## src/rtl/ecc_pkg.sv

```systemverilog
// Shared definitions for the SECDED decoder: width codes, FSM states and
// width/data-bit lookups used by the decoder core and the data extractor.
package ecc_pkg;

  localparam logic [1:0] CW_8  = 2'b00;
  localparam logic [1:0] CW_16 = 2'b01;
  localparam logic [1:0] CW_32 = 2'b10;

  localparam int DBITS_8  = 4;
  localparam int DBITS_16 = 11;
  localparam int DBITS_32 = 26;

  typedef enum logic [1:0] {
    ST_IDLE,
    ST_SCAN,
    ST_CORRECT,
    ST_DONE
  } state_t;

  // Codeword width W for a width code; 2'b11 aliases to 32 bits.
  function automatic logic [5:0] cw_bits(input logic [1:0] code);
    case (code)
      CW_8:    return 6'd8;
      CW_16:   return 6'd16;
      default: return 6'd32;
    endcase
  endfunction

  function automatic int data_bits(input logic [1:0] code);
    case (code)
      CW_8:    return DBITS_8;
      CW_16:   return DBITS_16;
      default: return DBITS_32;
    endcase
  endfunction

  function automatic logic is_pow2(input logic [5:0] p);
    return (p != 6'd0) && ((p & (p - 6'd1)) == 6'd0);
  endfunction

endpackage

```

## src/rtl/ecc_data_extract.sv

```systemverilog
// Packs the non-parity Hamming positions of a W-bit codeword into an
// LSB-first data word; the overall parity bit cw[W-1] is never data.
module ecc_data_extract
  import ecc_pkg::*;
#(
  parameter int AMBA_WORD  = 32,
  parameter int DATA_WIDTH = 32
) (
  input  logic [AMBA_WORD-1:0]  cw,
  input  logic [1:0]            cw_width,
  output logic [DATA_WIDTH-1:0] data
);

  localparam int KW = $clog2(DATA_WIDTH);

  logic [5:0]    lim;
  logic [KW-1:0] k;

  assign lim = cw_bits(cw_width) - 6'd1;

  always_comb begin
    data = '0;
    k    = '0;
    for (int i = 0; i < AMBA_WORD - 1; i++) begin
      if ((6'(i) < lim) && !is_pow2(6'(i + 1))) begin
        data[k] = cw[i];
        k       = k + 1'b1;
      end
    end
  end

endmodule

```

## src/rtl/ecc_dec_core.sv

```systemverilog
// Serial SECDED decoder: scans one codeword bit per cycle to build syndrome
// and overall parity, then corrects/flags. Single-bit correction is enabled
// by defining ECC_DEC_CORRECT_EN; otherwise the block is detect-only.
module ecc_dec_core
  import ecc_pkg::*;
#(
  parameter int DATA_WIDTH = 32,
  parameter int AMBA_WORD  = 32
) (
  input  logic                  clk,
  input  logic                  rst,
  input  logic                  start,
  input  logic [1:0]            cw_width,
  input  logic [AMBA_WORD-1:0]  codeword_in,
  output logic                  busy,
  output logic                  done,
  output logic [DATA_WIDTH-1:0] data_out,
  output logic [1:0]            num_of_errors
);

  state_t state_q, state_d;

  logic [AMBA_WORD-1:0]  cw_q;
  logic [1:0]            wcode_q;
  logic [5:0]            w_q;
  logic [4:0]            idx_q;
  logic [4:0]            syn_q;
  logic                  par_q;

  logic                  cur_bit;
  logic                  last;
  logic [AMBA_WORD-1:0]  cw_fix;
  logic [DATA_WIDTH-1:0] ext_data;
  logic [1:0]            err_d;

  assign cur_bit = cw_q[idx_q];
  assign last    = ({1'b0, idx_q} == (w_q - 6'd1));

  // Handshake: start is a request pulse, honoured only when busy is low;
  // done pulses for exactly one cycle with data_out/num_of_errors valid.
  always_ff @(posedge clk) begin
    if (rst) state_q <= ST_IDLE;
    else     state_q <= state_d;
  end

  always_comb begin
    state_d = state_q;
    case (state_q)
      ST_IDLE:    if (start) state_d = ST_SCAN;
      ST_SCAN:    if (last) state_d = ST_CORRECT;
      ST_CORRECT: state_d = ST_DONE;
      ST_DONE:    state_d = ST_IDLE;
      default:    state_d = ST_IDLE;
    endcase
  end

  assign busy = (state_q != ST_IDLE);
  assign done = (state_q == ST_DONE);

  // A syndrome with odd overall parity points at the flipped position;
  // syndrome 0 with odd parity means only the overall bit was hit.
  always_comb begin
    cw_fix = cw_q;
`ifdef ECC_DEC_CORRECT_EN
    if (par_q && (syn_q != 5'd0)) cw_fix[syn_q - 5'd1] = ~cw_q[syn_q - 5'd1];
`endif
  end

  always_comb begin
    err_d = 2'd0;
    if (par_q)                err_d = 2'd1;
    else if (syn_q != 5'd0)   err_d = 2'd2;
  end

  ecc_data_extract #(
    .AMBA_WORD (AMBA_WORD),
    .DATA_WIDTH(DATA_WIDTH)
  ) u_extract (
    .cw      (cw_fix),
    .cw_width(wcode_q),
    .data    (ext_data)
  );

  always_ff @(posedge clk) begin
    if (rst) begin
      cw_q          <= '0;
      wcode_q       <= '0;
      w_q           <= 6'd0;
      idx_q         <= 5'd0;
      syn_q         <= 5'd0;
      par_q         <= 1'b0;
      data_out      <= '0;
      num_of_errors <= 2'd0;
    end else begin
      case (state_q)
        ST_IDLE: begin
          if (start) begin
            cw_q    <= codeword_in;
            wcode_q <= cw_width;
            w_q     <= cw_bits(cw_width);
            idx_q   <= 5'd0;
            syn_q   <= 5'd0;
            par_q   <= 1'b0;
          end
        end
        ST_SCAN: begin
          par_q <= par_q ^ cur_bit;
          // The overall parity bit contributes to parity only, not syndrome.
          if (!last && cur_bit) syn_q <= syn_q ^ (idx_q + 5'd1);
          if (!last) idx_q <= idx_q + 5'd1;
        end
        ST_CORRECT: begin
          data_out      <= ext_data;
          num_of_errors <= err_d;
        end
        default: ;
      endcase
    end
  end

endmodule

```

## config.mk

```make
export PLATFORM = ihp-sg13g2
export DESIGN_NAME = ecc_dec_core
export DESIGN_NICKNAME = d
export VERILOG_FILES = /design/src/rtl/ecc_pkg.sv /design/src/rtl/ecc_data_extract.sv /design/src/rtl/ecc_dec_core.sv
export SDC_FILE = /design/constraint.sdc
export NUM_CORES = 1
export LEC_CHECK = 0
export ABC_AREA = 1
export BUFFER_PORTS_ARGS = -buffer_cell sg13g2_buf_2
export CORE_MARGIN = 18
export CORE_UTILIZATION = 55
export CTS_CLUSTER_DIAMETER = 200
export DETAILED_ROUTE_END_ITERATION = 10
export PLACE_DENSITY_LB_ADDON = 0.15
export SYNTH_ARGS = -nofsm -noshare
export SYNTH_HDL_FRONTEND = slang
export SYNTH_SLANG_ARGS = --single-unit
```

## constraint.sdc

```tcl
create_clock -name clk -period 3.33 [get_ports clk]
set_input_delay 0.666 -clock clk [delete_from_list [all_inputs] [get_ports clk]]
set_output_delay 0.666 -clock clk [all_outputs]
set_load 0.01 [all_outputs]
```

## ihp-sg13g2_excerpts/config.mk

```make
# From ihp-sg13g2/config.mk (excerpt)
# The design's config.mk overrides what is set with ?=.
export DONT_USE_CELLS += \
sg13g2_lgcp_1 \
sg13g2_sighold \
sg13g2_slgcp_1 \
sg13g2_dfrbp_2
export IO_PLACER_V ?= Metal2
export IO_PLACER_H ?= Metal3
export MIN_ROUTING_LAYER    ?= Metal2
export MAX_ROUTING_LAYER    ?= Metal5
```

## ihp-sg13g2_excerpts/tech.lef

```lef
# From ihp-sg13g2/lef/sg13g2_tech.lef (excerpt)
LAYER Metal2
  TYPE ROUTING ;
  DIRECTION VERTICAL ;
  PITCH 0.48 ;
  WIDTH 0.20 ;
END Metal2
LAYER Metal3
  TYPE ROUTING ;
  DIRECTION HORIZONTAL ;
  PITCH 0.42 ;
  WIDTH 0.20 ;
END Metal3
LAYER Metal4
  TYPE ROUTING ;
  DIRECTION VERTICAL ;
  PITCH 0.48 ;
  WIDTH 0.20 ;
END Metal4
LAYER Metal5
  TYPE ROUTING ;
  DIRECTION HORIZONTAL ;
  PITCH 0.42 ;
  WIDTH 0.20 ;
END Metal5
# From ihp-sg13g2/lef/sg13g2_stdcell.lef (excerpt)
SITE CoreSite
  CLASS CORE ;
  SIZE 0.48 BY 3.78 ;
END CoreSite
```

## ihp-sg13g2_excerpts/setRC.tcl

```tcl
# From ihp-sg13g2/setRC.tcl (excerpt)
# kohm/um and pF/um, for estimates until the routed wires are extracted.
set_layer_rc -layer Metal2 -resistance 2.53519E-03 -capacitance 1.69121E-04
set_layer_rc -layer Metal3 -resistance 1.54329E-03 -capacitance 1.82832E-04
set_layer_rc -layer Metal4 -resistance 6.31424E-04 -capacitance 1.66454E-04
set_layer_rc -layer Metal5 -resistance 6.84051E-04 -capacitance 8.57431E-05
set_wire_rc -signal -resistance 2.07259E-03 -capacitance 1.73072E-04
set_wire_rc -clock -resistance 2.48603E-03 -capacitance 1.44812E-04
```

## ihp-sg13g2_excerpts/cells.lib

```liberty
/* An excerpt, not the whole library; the values are those that the flow read. It holds, for a
   selection of cell families, the type with the most total area after synthesis of the first run.
   Some cells of the worst setup path after synthesis of the first run are included. Delay tables
   are given for some arcs of that path. Of an arc's conditions, only those that set its delay on
   the path are kept. Everything else is left out. */
/* ihp-sg13g2/lib/sg13g2_stdcell_typ_1p20V_25C.lib */
library (sg13g2_stdcell_typ_1p20V_25C) {
  delay_model : table_lookup;
  capacitive_load_unit (1,pf);
  leakage_power_unit : "1pW";
  time_unit : "1ns";
  voltage_unit : "1V";
  nom_temperature : 25;
  nom_voltage : 1.2;
  operating_conditions (sg13g2_stdcell_typ_1p20V_25C) {
    process : 1;
    temperature : 25;
    voltage : 1.2;
  }
  lu_table_template (TIMING_DELAY_7x7ds1) {
    variable_1 : input_net_transition;
    variable_2 : total_output_net_capacitance;
  }
  cell (sg13g2_a21oi_1) {
    area : 9.072;
    cell_leakage_power : 114.477;
    pin (Y) {
      direction : "output";
      function : "!((A1*A2)+B1)";
      timing () {
        related_pin : "B1";
        timing_sense : negative_unate;
        timing_type : combinational;
        when : "(A1 * !A2)";
        cell_rise (TIMING_DELAY_7x7ds1) {
          index_1 ("0.0186, 0.0966, 0.174, 0.3294, 0.6408, 1.263, 2.5074");
          index_2 ("0.001, 0.0234, 0.039, 0.0648, 0.108, 0.18, 0.3");
          values ( \
            "0.0442518, 0.177882, 0.26846, 0.41776, 0.667508, 1.08338, 1.7764", \
            "0.0714742, 0.213119, 0.303945, 0.453705, 0.703854, 1.11994, 1.81422", \
            "0.0880628, 0.246723, 0.338496, 0.488213, 0.738568, 1.15557, 1.84807", \
            "0.110441, 0.306734, 0.407092, 0.56081, 0.811394, 1.22783, 1.92065", \
            "0.141166, 0.397947, 0.520893, 0.695059, 0.958079, 1.3774, 2.0701", \
            "0.181362, 0.523613, 0.681658, 0.900786, 1.2082, 1.66193, 2.36418", \
            "0.233712, 0.687653, 0.901985, 1.1898, 1.58521, 2.13159, 2.91669" \
          );
        }
      }
    }
    pin (A1) {
      direction : "input";
      capacitance : 0.00301392;
      rise_capacitance : 0.00298592;
      fall_capacitance : 0.00304192;
    }
    pin (A2) {
      direction : "input";
      capacitance : 0.00304949;
      rise_capacitance : 0.00309582;
      fall_capacitance : 0.00300316;
    }
    pin (B1) {
      direction : "input";
      capacitance : 0.00287829;
      rise_capacitance : 0.0029488;
      fall_capacitance : 0.00280779;
    }
  }
  cell (sg13g2_buf_1) {
    area : 7.2576;
    pin (X) {
      direction : "output";
      function : "A";
      timing () {
        related_pin : "A";
        timing_sense : positive_unate;
        timing_type : combinational;
        cell_rise (TIMING_DELAY_7x7ds1) {
          index_1 ("0.0186, 0.0966, 0.174, 0.3294, 0.6408, 1.263, 2.5074");
          index_2 ("0.001, 0.0234, 0.039, 0.0648, 0.108, 0.18, 0.3");
          values ( \
            "0.0497009, 0.115315, 0.158891, 0.230819, 0.350969, 0.551218, 0.884669", \
            "0.0829743, 0.149228, 0.192875, 0.26469, 0.385024, 0.585176, 0.91895", \
            "0.103788, 0.170779, 0.214343, 0.286279, 0.406452, 0.606907, 0.940268", \
            "0.132908, 0.202704, 0.246186, 0.317797, 0.437829, 0.63809, 0.971759", \
            "0.172056, 0.249008, 0.292117, 0.363637, 0.483223, 0.683356, 1.01661", \
            "0.224761, 0.315172, 0.358203, 0.429152, 0.5489, 0.747993, 1.08054", \
            "0.295565, 0.406667, 0.45348, 0.525325, 0.64542, 0.845755, 1.1786" \
          );
        }
      }
    }
    pin (A) {
      direction : "input";
      capacitance : 0.00226339;
      rise_capacitance : 0.00229273;
      fall_capacitance : 0.00223405;
    }
  }
  cell (sg13g2_dfrbpq_1) {
    area : 48.9888;
    cell_leakage_power : 510.516;
    pin (Q) {
      direction : "output";
      function : "IQ";
    }
    pin (CLK) {
      direction : "input";
      capacitance : 0.00276968;
      rise_capacitance : 0.00296935;
      fall_capacitance : 0.00253673;
    }
    pin (D) {
      direction : "input";
      capacitance : 0.00141962;
      rise_capacitance : 0.00140953;
      fall_capacitance : 0.00142972;
    }
    pin (RESET_B) {
      direction : "input";
      capacitance : 0.00508666;
      rise_capacitance : 0.00509659;
      fall_capacitance : 0.00507838;
    }
    ff (IQ,IQN) {
      clear : "RESET_B'";
      clocked_on : "CLK";
      next_state : "D";
    }
  }
  cell (sg13g2_o21ai_1) {
    area : 9.072;
    cell_leakage_power : 126.64;
    pin (Y) {
      direction : "output";
      function : "!((A1+A2)*B1)";
      timing () {
        related_pin : "A2";
        timing_sense : negative_unate;
        timing_type : combinational;
        cell_fall (TIMING_DELAY_7x7ds1) {
          index_1 ("0.0186, 0.0966, 0.174, 0.3294, 0.6408, 1.263, 2.5074");
          index_2 ("0.001, 0.0234, 0.039, 0.0648, 0.108, 0.18, 0.3");
          values ( \
            "0.0393224, 0.133673, 0.19786, 0.304057, 0.481726, 0.777599, 1.27088", \
            "0.0625656, 0.168741, 0.233757, 0.340186, 0.518086, 0.81456, 1.30742", \
            "0.0752713, 0.197652, 0.26575, 0.373535, 0.551716, 0.848064, 1.34173", \
            "0.0903018, 0.244209, 0.320506, 0.435625, 0.617644, 0.914489, 1.40805", \
            "0.105905, 0.314431, 0.408094, 0.540585, 0.739224, 1.04678, 1.54334", \
            "0.119384, 0.412472, 0.536391, 0.703169, 0.938571, 1.28172, 1.80436", \
            "0.127418, 0.532428, 0.707497, 0.935265, 1.23622, 1.65535, 2.25106" \
          );
        }
      }
    }
    pin (A1) {
      direction : "input";
      capacitance : 0.00337155;
      rise_capacitance : 0.00346418;
      fall_capacitance : 0.00327892;
    }
    pin (A2) {
      direction : "input";
      capacitance : 0.0033406;
      rise_capacitance : 0.00352754;
      fall_capacitance : 0.00315366;
    }
    pin (B1) {
      direction : "input";
      capacitance : 0.00320963;
      rise_capacitance : 0.00329962;
      fall_capacitance : 0.00311964;
    }
  }
}
```

**The excerpt's cells in the synthesized netlist of the first run**

Instances and area:

| library cell | count | total area (um^2) |
|---|---|---|
| dfrbpq_1 | 77 | 3,772.1 |
| a21oi_1 | 74 | 671.3 |
| o21ai_1 | 48 | 435.5 |
| buf_1 | 27 | 196.0 |
| other types (22) | 235 | 1,966.4 |
| total | 461 | 7,041.3 |

**Slew, load and delay along the worst setup path after synthesis of the first run**

OpenSTA, ideal clock, no wires.

- Path type: in2reg
- Input arrival: 0.6660 ns

Arcs:

| library cell | pins | transitions | slew at the input (ns) | fanout | load capacitance (pF) | cell delay (ns) | arrival at the output (ns) |
|---|---|---|---|---|---|---|---|
| nand2_1 | B to Y | fall to rise | 0.0000 | 5 | 0.0129 | 0.0520 | 0.7180 |
| buf_1 | A to X | rise to rise | 0.0661 | 10 | 0.0269 | 0.1457 | 0.8637 |
| buf_1 | A to X | rise to rise | 0.1179 | 10 | 0.0353 | 0.1884 | 1.0520 |
| o21ai_1 | A2 to Y | rise to fall | 0.1519 | 1 | 0.0028 | 0.0812 | 1.1332 |
| a21oi_1 | B1 to Y | fall to rise | 0.0509 | 1 | 0.0014 | 0.0580 | 1.1912 |

- Arrival time: 1.1912 ns
- Required time: 3.2058 ns
- Path slack: 2.0145 ns

==> flow_results.xml, run 1 <==
<?xml version="1.0" encoding="UTF-8"?>
<metrics>
  <group name="run_status">
    <metric name="run_status" unit="">finished, violations left</metric>
    <metric name="violations" unit="">fanout limit</metric>
  </group>
  <group name="timing">
    <metric name="tns" unit="ps">0</metric>
    <metric name="final_hold_violation_count" unit="">0</metric>
    <metric name="setup_clock_skew_after_layout" unit="ps">2.97</metric>
    <metric name="timing.fmax" unit="GHz">0.589</metric>
    <metric name="report.final.setup_viol" unit="">0</metric>
    <metric name="fin_crit_sh" unit="%">51.0</metric>
    <metric name="rsz_0062_raised_after_global_routing" unit="">no</metric>
    <metric name="final.hold.worst_slack" unit="ps">294</metric>
    <metric name="slew_violations" unit="">0</metric>
    <metric name="drv_fanout" unit="">1</metric>
    <metric name="tightestPinTransition" unit="ps">240</metric>
    <metric name="timing.final.crit_period" unit="ps">1700</metric>
    <metric name="timing.final.ws_setup" unit="ps">1630</metric>
    <metric name="timing.slew.headroom" unit="%">90.4</metric>
  </group>
  <group name="clocking">
    <metric name="worstSkewPairLatency" unit="ps">340</metric>
    <metric name="cts_resized" unit="">0</metric>
    <metric name="cts.htree.levels" unit="">4</metric>
    <metric name="tritoncts_clock_tree" unit="">done</metric>
    <metric name="tritoncts.num_buffers" unit="">17</metric>
    <metric name="cts_root_buffer" unit="">buf_4</metric>
    <metric name="clkTransAtPathRegs" unit="ps">30</metric>
    <metric name="setup_fix_bufs_post_cts" unit="">0</metric>
    <metric name="ctsLongestPathBuffers" unit="">2</metric>
    <metric name="clock_sinks" unit="">77</metric>
    <metric name="cts_hold_buffers" unit="">0</metric>
  </group>
  <group name="synth">
    <metric name="synthTopCellsByArea" unit="">dfrbpq_1, a21oi_1, o21ai_1</metric>
    <metric name="combinational_family_with_the_most_area_after_synthesis" unit="">compound AO/OA/AOI/OAI gates</metric>
    <metric name="synth_xor_area_share" unit="%">1.44</metric>
    <metric name="synth.distinct_cells" unit="">26</metric>
    <metric name="yosysTopAreaCell" unit="">dfrbpq_1</metric>
    <metric name="synth_compound_gate_area_share" unit="%">17.7</metric>
    <metric name="number_of_synthesized_register_bits" unit="">77</metric>
    <metric name="synthesis.area_per_instance" unit="um^2">15.3</metric>
    <metric name="yosysSeqAreaShare" unit="%">53.6</metric>
    <metric name="ys_warn_count" unit="">1</metric>
    <metric name="netlist_instances" unit="">461</metric>
    <metric name="synth.cell_area" unit="um^2">7040</metric>
    <metric name="simple_gate_share_of_the_synthesized_area" unit="%">17.6</metric>
    <metric name="yosys-mux-area-fraction" unit="%">0</metric>
    <metric name="synth.top_cell.area_share" unit="%">53.6</metric>
  </group>
  <group name="power_and_ir_drop">
    <metric name="seqPwrFrac" unit="%">62.1</metric>
    <metric name="total_switching_power" unit="mW">0.415</metric>
    <metric name="power_frac_comb" unit="%">10.5</metric>
    <metric name="clock_power_share" unit="%">27.3</metric>
    <metric name="internal_power" unit="mW">1.78</metric>
    <metric name="cellPowerDensity" unit="nW/um^2">256</metric>
    <metric name="total_power" unit="mW">2.20</metric>
    <metric name="vdd_ir_drop_max" unit="mV">3.48</metric>
    <metric name="power_switching_share" unit="%">18.9</metric>
    <metric name="total_leakage_power" unit="nW">270</metric>
  </group>
  <group name="detailed_routing">
    <metric name="drc" unit="">0</metric>
    <metric name="detail_route_antenna_nets" unit="">0</metric>
    <metric name="dr.first_iter.drc_count" unit="">159</metric>
    <metric name="routed_wirelength" unit="um">12700</metric>
    <metric name="route.detailed.wl_per_inst" unit="um">20.1</metric>
    <metric name="route.detailed.vias_per_inst" unit="">5.18</metric>
    <metric name="detailed_routing_iteration_count_for_the_pre_antenna_repair_pass" unit="">4</metric>
    <metric name="detailroute.via_count" unit="">3281</metric>
  </group>
  <group name="placement">
    <metric name="placement.io_buffers" unit="">66</metric>
    <metric name="pre_cts_ws" unit="ps">1550</metric>
    <metric name="gp_congestion" unit="">0.517</metric>
    <metric name="dp_hpwl" unit="um">10300</metric>
    <metric name="placed_cell_area" unit="um^2">8170</metric>
  </group>
  <group name="die">
    <metric name="design.portCount" unit="">73</metric>
    <metric name="floorplan.die_area" unit="um^2">22200</metric>
    <metric name="floorplan.die.width" unit="um">149</metric>
    <metric name="fp-row-count" unit="">29</metric>
    <metric name="starting_density_of_the_core" unit="%">56.9</metric>
    <metric name="floorplan.tapcells" unit="">0</metric>
    <metric name="die_h" unit="um">149</metric>
    <metric name="core_area" unit="um^2">12400</metric>
  </group>
  <group name="critical_path">
    <metric name="critical_path_end_type" unit="">register</metric>
    <metric name="cp_slowest_cell" unit="">dfrbpq_1</metric>
    <metric name="reg2reg_slack" unit="ps">1630</metric>
    <metric name="crit_path_cells" unit="">buf_1 -&gt; inv_4 -&gt; nor2_2 -&gt; inv_2 -&gt; nor2_2 -&gt; nor2_1 -&gt; nand2_1 -&gt; nand3_1 -&gt; nand3_1 -&gt; nand3_1 -&gt; nand3b_1 -&gt; nand2_1 -&gt; nor2_2</metric>
    <metric name="crit_path_max_fanout" unit="">8</metric>
    <metric name="worst_ep_arrival_time" unit="ps">1920</metric>
    <metric name="timing_worst_setup_path_type" unit="">reg2reg</metric>
    <metric name="slowest_delay" unit="ps">250</metric>
    <metric name="worst_setup_path_start_kind" unit="">register</metric>
    <metric name="worst-endpoint-required" unit="ps">3550</metric>
  </group>
  <group name="grt">
    <metric name="number_of_global_route_vias_before_repair" unit="">3383</metric>
    <metric name="maximum_number_of_pins_on_one_net_before_global_route_repair" unit="">17</metric>
    <metric name="grt_pass1_wl" unit="um">20400</metric>
    <metric name="global_route.overflow_total" unit="">0</metric>
    <metric name="grt_usage" unit="%">8.16</metric>
    <metric name="antenna_found_initial" unit="">0</metric>
  </group>
  <group name="final_layout">
    <metric name="antennaDiodeCount" unit="">0</metric>
    <metric name="drive_gt1_share" unit="%">16.3</metric>
    <metric name="stdcell_area" unit="um^2">8580</metric>
    <metric name="mostFrequentLayoutCells" unit="">dfrbpq_1, tiehi, a21oi_1, buf_2, inv_1</metric>
    <metric name="layout.nets" unit="">669</metric>
    <metric name="area_delta_synth_final" unit="%">21.8</metric>
  </group>
  <group name="hold_path">
    <metric name="min-delay-path-class" unit="">reg2reg</metric>
  </group>
  <group name="run">
    <metric name="cap_viol_max_count" unit="">0</metric>
  </group>
</metrics>
-- critical path, delay by kind of cell (launching register included) --
family,cells,cell delay (ps)
buf+inv,3,410
simple gates,10,910
flops,1,250
-- final timing paths --
kind,startpoint,end,cells past startpoint
setup / recovery,idx_q[1]$_SDFFE_PP0P_,syn_q[2]$_SDFFE_PP0P_,13
hold / removal,cw_fix[1]$_SDFFE_PP0P_,cw_fix[1]$_SDFFE_PP0P_,2
setup reg to reg,idx_q[1]$_SDFFE_PP0P_,syn_q[2]$_SDFFE_PP0P_,13
hold reg to reg,cw_fix[1]$_SDFFE_PP0P_,cw_fix[1]$_SDFFE_PP0P_,2
-- synthesized netlist by cell type, drive strengths merged --
library cell   n
nand2b         2
nor2          35
buf           31
a22oi         10
inv           61
tielo          1
dfrbpq        77
nor2b          3
a21oi         76
nor3           2
tiehi          1
nand3         45
nand2         59
nor4           1
xnor2          7
nand3b         2
o21ai         48
-- cells by family (layout without fill, tap and decap cells) --
family,after synthesis,in the layout
AND/OR/NAND/NOR,149,149
AO/OA/AOI/OAI,134,134
buffers and inverters,92,183
flip-flops,77,77
XOR/XNOR,7,7
other,2,83
-- power groups by stage --
stage,clock [mW],combinational [mW],sequential [mW]
floorplan,0,0.170,1.37
detailed placement,0,0.230,1.38
global placement,0,0.223,1.38
finish,0.601,0.231,1.37
CTS,0.613,0.230,1.37
global route,0.654,0.262,1.37
-- stage by stage --
step           utilization (%)  std cells
3_5_place_dp              66.1        613
2_1_floorplan                -        542
5_1_grt                   69.4        633
3_3_place_gp              66.1        613
4_1_cts                   69.4        633
6_report                  69.4        633
-- routing by layer --
layer / wire length [um] / GRT usage (%) / part of all wire (%) / vias up
Metal1: - / - / - / 1828
Metal2: 7190 / 21.6 / 57 / 1399
Metal3: 5230 / 12.1 / 41 / 54
Metal4: 302 / 0 / 2.4 / 0
Metal5: 0 / 0 / 0 / -
-- registers in the layout (all words and copies together), names as in the netlist --
name / cells
state_q: 2
num_of_errors: 2
syn_q: 5
w_q: 2
cw_fix: 32
wcode_q: 2
idx_q: 5
par_q: 1
data_out: 26
-- area by class of cell --
type	count	area, um^2
Tie cell	83	602
Multi-Input combinational cell	290	2590
Timing Repair Buffer	102	860
Clock inverter	3	16.3
Clock buffer	17	392
Fill cell	650	3790
Sequential cell	77	3770
Inverter	61	348
No activity file was read; power rests on OpenSTA's default activity.
==> run 2: changes to the inputs <==
--- a/config.mk
+++ b/config.mk
@@ -8,7 +8,7 @@
 export ABC_AREA = 1
 export BUFFER_PORTS_ARGS = -buffer_cell sg13g2_buf_2
 export CORE_MARGIN = 18
-export CORE_UTILIZATION = 55
+export CORE_UTILIZATION = 50
 export CTS_CLUSTER_DIAMETER = 200
 export DETAILED_ROUTE_END_ITERATION = 10
 export PLACE_DENSITY_LB_ADDON = 0.15
==> constraint.sdc (replaced) <==
create_clock -name clk -period 1.5 [get_ports clk]
set_input_delay 0.3 -clock clk [delete_from_list [all_inputs] [get_ports clk]]
set_output_delay 0.3 -clock clk [all_outputs]
set_load 0.01 [all_outputs]
==> flow_results.xml, run 2 (same netlist as run 1, synthesis figures left out) <==
<?xml version="1.0" encoding="UTF-8"?>
<metrics>
  <group name="run_status">
    <metric name="run_status" unit="">finished, violations left</metric>
    <metric name="violations" unit="">fanout limit</metric>
  </group>
  <group name="grt">
    <metric name="grt_pass1_wl" unit="um">21200</metric>
    <metric name="grt_usage" unit="%">7.73</metric>
    <metric name="metal4_track_demand_over_resource_in_global_routing" unit="%">0.288</metric>
    <metric name="metal3_usage" unit="%">11.9</metric>
    <metric name="globalRoute.busiestLayer" unit="">Metal2</metric>
    <metric name="antenna_found_initial" unit="">0</metric>
    <metric name="global_route.overflow_total" unit="">0</metric>
    <metric name="groute.layer.metal2.usage" unit="%">19.7</metric>
    <metric name="number_of_global_route_vias_before_repair" unit="">3439</metric>
    <metric name="maximum_number_of_pins_on_one_net_before_global_route_repair" unit="">17</metric>
  </group>
  <group name="detailed_routing">
    <metric name="route.detailed.wl_per_inst" unit="um">20.5</metric>
    <metric name="drc" unit="">0</metric>
    <metric name="dr.first_iter.drc_count" unit="">157</metric>
    <metric name="detailroute.via_count" unit="">3335</metric>
    <metric name="detailroute.wirelength.metal4" unit="um">263</metric>
    <metric name="detail_route_antenna_nets" unit="">0</metric>
    <metric name="detailed_routing_iteration_count_for_the_pre_antenna_repair_pass" unit="">4</metric>
    <metric name="routed_wirelength" unit="um">13200</metric>
    <metric name="detailroute.wirelength.metal3" unit="um">5680</metric>
    <metric name="drt-metal2-wl" unit="um">7210</metric>
    <metric name="route.detailed.vias_per_inst" unit="">5.19</metric>
  </group>
  <group name="timing">
    <metric name="drv_fanout" unit="">1</metric>
    <metric name="setup_clock_skew_after_layout" unit="ps">8.24</metric>
    <metric name="report.final.setup_viol" unit="">0</metric>
    <metric name="timing.final.ws_setup" unit="ps">167</metric>
    <metric name="rsz_0062_raised_after_global_routing" unit="">no</metric>
    <metric name="tightestPinTransition" unit="ps">238</metric>
    <metric name="timing.final.crit_period" unit="ps">1330</metric>
    <metric name="timing.slew.headroom" unit="%">90.5</metric>
    <metric name="tns" unit="ps">0</metric>
    <metric name="final_hold_violation_count" unit="">0</metric>
    <metric name="fin_crit_sh" unit="%">88.9</metric>
    <metric name="timing.fmax" unit="GHz">0.750</metric>
    <metric name="slew_violations" unit="">0</metric>
  </group>
  <group name="final_layout">
    <metric name="mostFrequentLayoutCells" unit="">tiehi, dfrbpq_1, a21oi_1, buf_2, inv_1</metric>
    <metric name="layout.nets" unit="">678</metric>
    <metric name="drive_gt1_share" unit="%">17.6</metric>
    <metric name="antennaDiodeCount" unit="">0</metric>
    <metric name="largest_register_ff_count" unit="">32</metric>
    <metric name="layout_commonest_cell" unit="">tiehi</metric>
    <metric name="area_delta_synth_final" unit="%">23.1</metric>
  </group>
  <group name="die">
    <metric name="design.portCount" unit="">73</metric>
    <metric name="floorplan.die.width" unit="um">155</metric>
    <metric name="fp-row-count" unit="">31</metric>
    <metric name="starting_density_of_the_core" unit="%">50.9</metric>
    <metric name="core_area" unit="um^2">13800</metric>
    <metric name="floorplan.tapcells" unit="">0</metric>
    <metric name="floorplan.die_area" unit="um^2">23900</metric>
    <metric name="die_h" unit="um">155</metric>
  </group>
  <group name="hold_path">
    <metric name="min-delay-path-class" unit="">in2reg</metric>
    <metric name="holdPathStages" unit="">2</metric>
    <metric name="worstHoldStart" unit="">rst</metric>
    <metric name="worst_hold_path.endpoint" unit="">data_out[13]$_SDFFE_PP0P_</metric>
  </group>
  <group name="clocking">
    <metric name="cts.htree.levels" unit="">4</metric>
    <metric name="tritoncts_clock_tree" unit="">done</metric>
    <metric name="clkTransAtPathRegs" unit="ps">30</metric>
    <metric name="ctsLongestPathBuffers" unit="">2</metric>
    <metric name="clock_sinks" unit="">77</metric>
    <metric name="cts_hold_buffers" unit="">0</metric>
    <metric name="tritoncts.num_buffers" unit="">17</metric>
    <metric name="cts_root_buffer" unit="">buf_4</metric>
    <metric name="worstSkewPairLatency" unit="ps">330</metric>
  </group>
  <group name="placement">
    <metric name="dp_hpwl" unit="um">10600</metric>
    <metric name="pre_cts_ws" unit="ps">42.8</metric>
    <metric name="gp_congestion" unit="">0.494</metric>
    <metric name="placement.io_buffers" unit="">66</metric>
  </group>
  <group name="power_and_ir_drop">
    <metric name="vdd_ir_drop_max" unit="mV">13.2</metric>
    <metric name="cellPowerDensity" unit="nW/um^2">564</metric>
    <metric name="total_leakage_power" unit="nW">364</metric>
  </group>
  <group name="critical_path">
    <metric name="ff2ff_path_depth" unit="">12</metric>
    <metric name="timing_worst_setup_path_type" unit="">reg2reg</metric>
    <metric name="worst-endpoint-required" unit="ps">1710</metric>
    <metric name="worst_ep_arrival_time" unit="ps">1540</metric>
    <metric name="worst_setup_path_start_kind" unit="">register</metric>
    <metric name="worst_r2r_startpoint" unit="">idx_q[0]$_SDFFE_PP0P_</metric>
    <metric name="timing.rr.end" unit="">syn_q[2]$_SDFFE_PP0P_</metric>
    <metric name="crit_path_max_fanout" unit="">8</metric>
    <metric name="critical_path_end_type" unit="">register</metric>
    <metric name="reg2reg_slack" unit="ps">170</metric>
  </group>
  <group name="run">
    <metric name="cap_viol_max_count" unit="">0</metric>
  </group>
</metrics>
==> run 2: timing repair <==
item                       CTS  global route
setup buffers                0             1
hold endpoints to repair     0             0
setup endpoints to repair    0             6
gates resized for setup      0             5
==> run 2: stage by stage <==
step                area, um^2  instances  hold slack [ps]  util, %  total power, mW
CTS                       8640        641             90.8     62.5             4.91
detailed placement        8240        621              286     59.5             3.59
floorplan                 7630        542              266        -             3.43
finish                    8670        642              102     62.6             4.89
global placement          8240        621              276     59.5             3.57
global route              8670        642             74.5     62.6             5.10
==> run 2: worst max-delay path by stage <==
stage                                     start                    end  cells past startpoint
after floorplan           idx_q[0]$_SDFFE_PP0P_  syn_q[0]$_SDFFE_PP0P_                     11
after global placement    idx_q[1]$_SDFFE_PP0P_  syn_q[2]$_SDFFE_PP0P_                     11
after detailed placement  idx_q[1]$_SDFFE_PP0P_  syn_q[2]$_SDFFE_PP0P_                     10
after CTS                 idx_q[1]$_SDFFE_PP0P_  syn_q[2]$_SDFFE_PP0P_                     10
after global routing      idx_q[0]$_SDFFE_PP0P_  syn_q[1]$_SDFFE_PP0P_                     12
final                     idx_q[0]$_SDFFE_PP0P_  syn_q[2]$_SDFFE_PP0P_                     12
==> run 2: critical path, cell delays in order, from the launching register on <==
cell and delay (ps):
dfrbpq_2 240, buf_2 150, inv_4 60, nand3_1 50
nor2b_1 110, nand2_1 60, nand3_1 60, nand3_1 130
nand3_1 70, buf_4 110, nand3b_1 90, nand2_1 60
nor2_2 30
==> run 2: final cells by class <==
class,count,area (um^2)
flip-flops and latches,77,3780
clock buffers,17,392
multi-input cells,290,2590
inverters,61,348
clock inverters,3,16.3
tie cells,83,602
fillers,737,5170
repair buffers,111,945
==> run 2: layer usage <==
| metal | up-vias | share of wire [%] |
|---|---|---|
| Metal1 | 1854 | - |
| Metal4 | 0 | 2.0 |
| Metal5 | - | 0 |
| Metal2 | 1439 | 55 |
| Metal3 | 42 | 43 |
==> run 2: report_power, final <==
group	internal (mW)	total (mW)	switching [mW]
Sequential	2.97	3.04	0.0634
Clock	0.808	1.32	0.509
Combinational	0.185	0.531	0.346
Total	3.97	4.89	0.918
==> run 3: changes to the inputs <==
--- a/config.mk
+++ b/config.mk
@@ -11,7 +11,7 @@
 export CORE_UTILIZATION = 50
 export CTS_CLUSTER_DIAMETER = 200
 export DETAILED_ROUTE_END_ITERATION = 10
-export PLACE_DENSITY_LB_ADDON = 0.15
+export PLACE_DENSITY_LB_ADDON = 0.05
 export SYNTH_ARGS = -nofsm -noshare
 export SYNTH_HDL_FRONTEND = slang
 export SYNTH_SLANG_ARGS = --single-unit
==> flow_results.xml, run 3 (same netlist as run 1, synthesis figures left out) <==
<?xml version="1.0" encoding="UTF-8"?>
<metrics>
  <group name="detailed_routing">
    <metric name="detail_route_antenna_nets" unit="">0</metric>
    <metric name="drt-metal2-wl" unit="um">7100</metric>
    <metric name="drc" unit="">0</metric>
    <metric name="dr.first_iter.drc_count" unit="">170</metric>
    <metric name="detailed_routing_iteration_count_for_the_pre_antenna_repair_pass" unit="">4</metric>
    <metric name="detailroute.wirelength.metal4" unit="um">287</metric>
    <metric name="route.detailed.wl_per_inst" unit="um">20.3</metric>
    <metric name="route.detailed.vias_per_inst" unit="">5.20</metric>
    <metric name="routed_wirelength" unit="um">13100</metric>
    <metric name="detailroute.via_count" unit="">3343</metric>
    <metric name="detailroute.wirelength.metal3" unit="um">5700</metric>
  </group>
  <group name="power_and_ir_drop">
    <metric name="seqPwrFrac" unit="%">61.8</metric>
    <metric name="power_switching_share" unit="%">19.0</metric>
    <metric name="total_switching_power" unit="mW">0.933</metric>
    <metric name="clock_power_share" unit="%">27.2</metric>
    <metric name="cellPowerDensity" unit="nW/um^2">564</metric>
    <metric name="total_leakage_power" unit="nW">354</metric>
    <metric name="vdd_ir_drop_max" unit="mV">12.0</metric>
    <metric name="total_power" unit="mW">4.91</metric>
    <metric name="internal_power" unit="mW">3.98</metric>
    <metric name="power_frac_comb" unit="%">10.9</metric>
  </group>
  <group name="timing">
    <metric name="drv_fanout" unit="">1</metric>
    <metric name="tightestPinTransition" unit="ps">211</metric>
    <metric name="fin_crit_sh" unit="%">89.7</metric>
    <metric name="tns" unit="ps">0</metric>
    <metric name="setup_clock_skew_after_layout" unit="ps">3.55</metric>
    <metric name="slew_violations" unit="">0</metric>
    <metric name="rsz_0062_raised_after_global_routing" unit="">no</metric>
    <metric name="final_hold_violation_count" unit="">0</metric>
    <metric name="report.final.setup_viol" unit="">0</metric>
    <metric name="timing.final.crit_period" unit="ps">1350</metric>
    <metric name="timing.fmax" unit="GHz">0.743</metric>
    <metric name="timing.slew.headroom" unit="%">91.6</metric>
  </group>
  <group name="final_layout">
    <metric name="layout.nets" unit="">679</metric>
    <metric name="antennaDiodeCount" unit="">0</metric>
    <metric name="register_area" unit="um^2">3770</metric>
    <metric name="filler_cell_count" unit="">774</metric>
    <metric name="mostFrequentLayoutCells" unit="">tiehi, dfrbpq_1, a21oi_1, buf_2, inv_1</metric>
    <metric name="largest_register_ff_count" unit="">32</metric>
    <metric name="multi_input_area" unit="um^2">2590</metric>
    <metric name="area_delta_synth_final" unit="%">23.6</metric>
    <metric name="layout_commonest_cell" unit="">tiehi</metric>
    <metric name="drive_gt1_share" unit="%">17.4</metric>
    <metric name="stdcell_area" unit="um^2">8700</metric>
  </group>
  <group name="grt">
    <metric name="grt_usage" unit="%">7.91</metric>
    <metric name="global_route.overflow_total" unit="">0</metric>
    <metric name="number_of_global_route_vias_before_repair" unit="">3504</metric>
    <metric name="maximum_number_of_pins_on_one_net_before_global_route_repair" unit="">17</metric>
    <metric name="grt_pass1_wl" unit="um">21400</metric>
    <metric name="antenna_found_initial" unit="">0</metric>
  </group>
  <group name="die">
    <metric name="floorplan.tapcells" unit="">0</metric>
    <metric name="die_h" unit="um">155</metric>
    <metric name="floorplan.die_area" unit="um^2">23900</metric>
    <metric name="fp-row-count" unit="">31</metric>
    <metric name="design.portCount" unit="">73</metric>
    <metric name="core_area" unit="um^2">13800</metric>
    <metric name="starting_density_of_the_core" unit="%">50.9</metric>
    <metric name="floorplan.die.width" unit="um">155</metric>
  </group>
  <group name="clocking">
    <metric name="cts.htree.levels" unit="">4</metric>
    <metric name="cts_root_buffer" unit="">buf_4</metric>
    <metric name="clkTransAtPathRegs" unit="ps">30</metric>
    <metric name="tritoncts_clock_tree" unit="">done</metric>
    <metric name="clock_sinks" unit="">77</metric>
    <metric name="cts_hold_buffers" unit="">0</metric>
    <metric name="tritoncts.num_buffers" unit="">17</metric>
    <metric name="worstSkewPairLatency" unit="ps">330</metric>
    <metric name="ctsLongestPathBuffers" unit="">2</metric>
  </group>
  <group name="critical_path">
    <metric name="worst_setup_path_start_kind" unit="">register</metric>
    <metric name="timing_worst_setup_path_type" unit="">reg2reg</metric>
    <metric name="crit_path_max_fanout" unit="">7</metric>
    <metric name="critical_path_end_type" unit="">register</metric>
    <metric name="worst_ep_arrival_time" unit="ps">1570</metric>
    <metric name="worst-endpoint-required" unit="ps">1720</metric>
  </group>
  <group name="placement">
    <metric name="dp_hpwl" unit="um">10700</metric>
    <metric name="placement.io_buffers" unit="">66</metric>
    <metric name="placed_cell_area" unit="um^2">8280</metric>
    <metric name="gp_congestion" unit="">0.478</metric>
  </group>
  <group name="run_status">
    <metric name="violations" unit="">fanout limit</metric>
    <metric name="run_status" unit="">finished, violations left</metric>
  </group>
  <group name="hold_path">
    <metric name="min-delay-path-class" unit="">in2reg</metric>
  </group>
  <group name="run">
    <metric name="cap_viol_max_count" unit="">0</metric>
  </group>
</metrics>
## run 3: per-layer routing
metal / up-vias / global-route usage [%] / part of all wire (%)
Metal1: 1855 / - / -
Metal2: 1434 / 20.0 / 54
Metal3: 54 / 12.5 / 44
Metal4: 0 / 0 / 2.2
Metal5: - / 0 / 0
## run 3: stage by stage
stage / std cells / util [%] / setup WS (ps) / hold slack (ps)
4_1_cts: 642 / 62.8 / 104 / 156
2_1_floorplan: 542 / - / 389 / 266
6_report: 643 / 62.9 / 154 / 172
5_1_grt: 643 / 62.9 / 4.52 / 151
3_3_place_gp: 622 / 59.8 / 114 / 280
3_5_place_dp: 622 / 59.8 / 109 / 287
## run 3: worst max-delay path: stages, from the launching register on
cell	delay, ps
dfrbpq_1	280
inv_4	80
nor2_2	130
inv_2	60
nor2_2	50
nor2_1	40
nand2_1	30
nand3_1	80
nand3_1	80
nand2_1	100
nand2_1	70
nand2_2	90
a21oi_1	110
nor2_2	40
## run 3: layout make-up
type	count	share of cell area, %
inverters	61	4.00
flip-flops and latches	77	43.4
clock inverters	3	0.188
multi-input cells	290	29.7
repair buffers	112	11.3
clock buffers	17	4.50
tie cells	83	6.92
## run 3: what timing repair did
action / 4_1_cts / 5_1_grt
setup buffers: 0 / 1
setup endpoints to repair: 0 / 5
gates resized for setup: 0 / 2
## run 3: path summary, 6_finish.rpt
check                                     start                       endpoint  slack, ps  cells past startpoint
hold reg to reg   num_of_errors[0]$_SDFFE_PP0P_  num_of_errors[0]$_SDFFE_PP0P_        290                      2
hold / removal                   codeword_in[6]         cw_fix[6]$_SDFFE_PP0P_        170                      3
setup reg to reg          idx_q[1]$_SDFFE_PP0P_          syn_q[1]$_SDFFE_PP0P_        150                     13
setup / recovery          idx_q[1]$_SDFFE_PP0P_          syn_q[1]$_SDFFE_PP0P_        150                     13
## run 3: power groups by stage
stage                     logic [mW]  clock network (mW)  registers, mW
after floorplan                0.378                   0           3.05
after CTS                      0.533                1.37           3.04
final                          0.538                1.34           3.04
after global routing           0.617                1.45           3.05
after detailed placement       0.531                   0           3.06
after global placement         0.525                   0           3.06
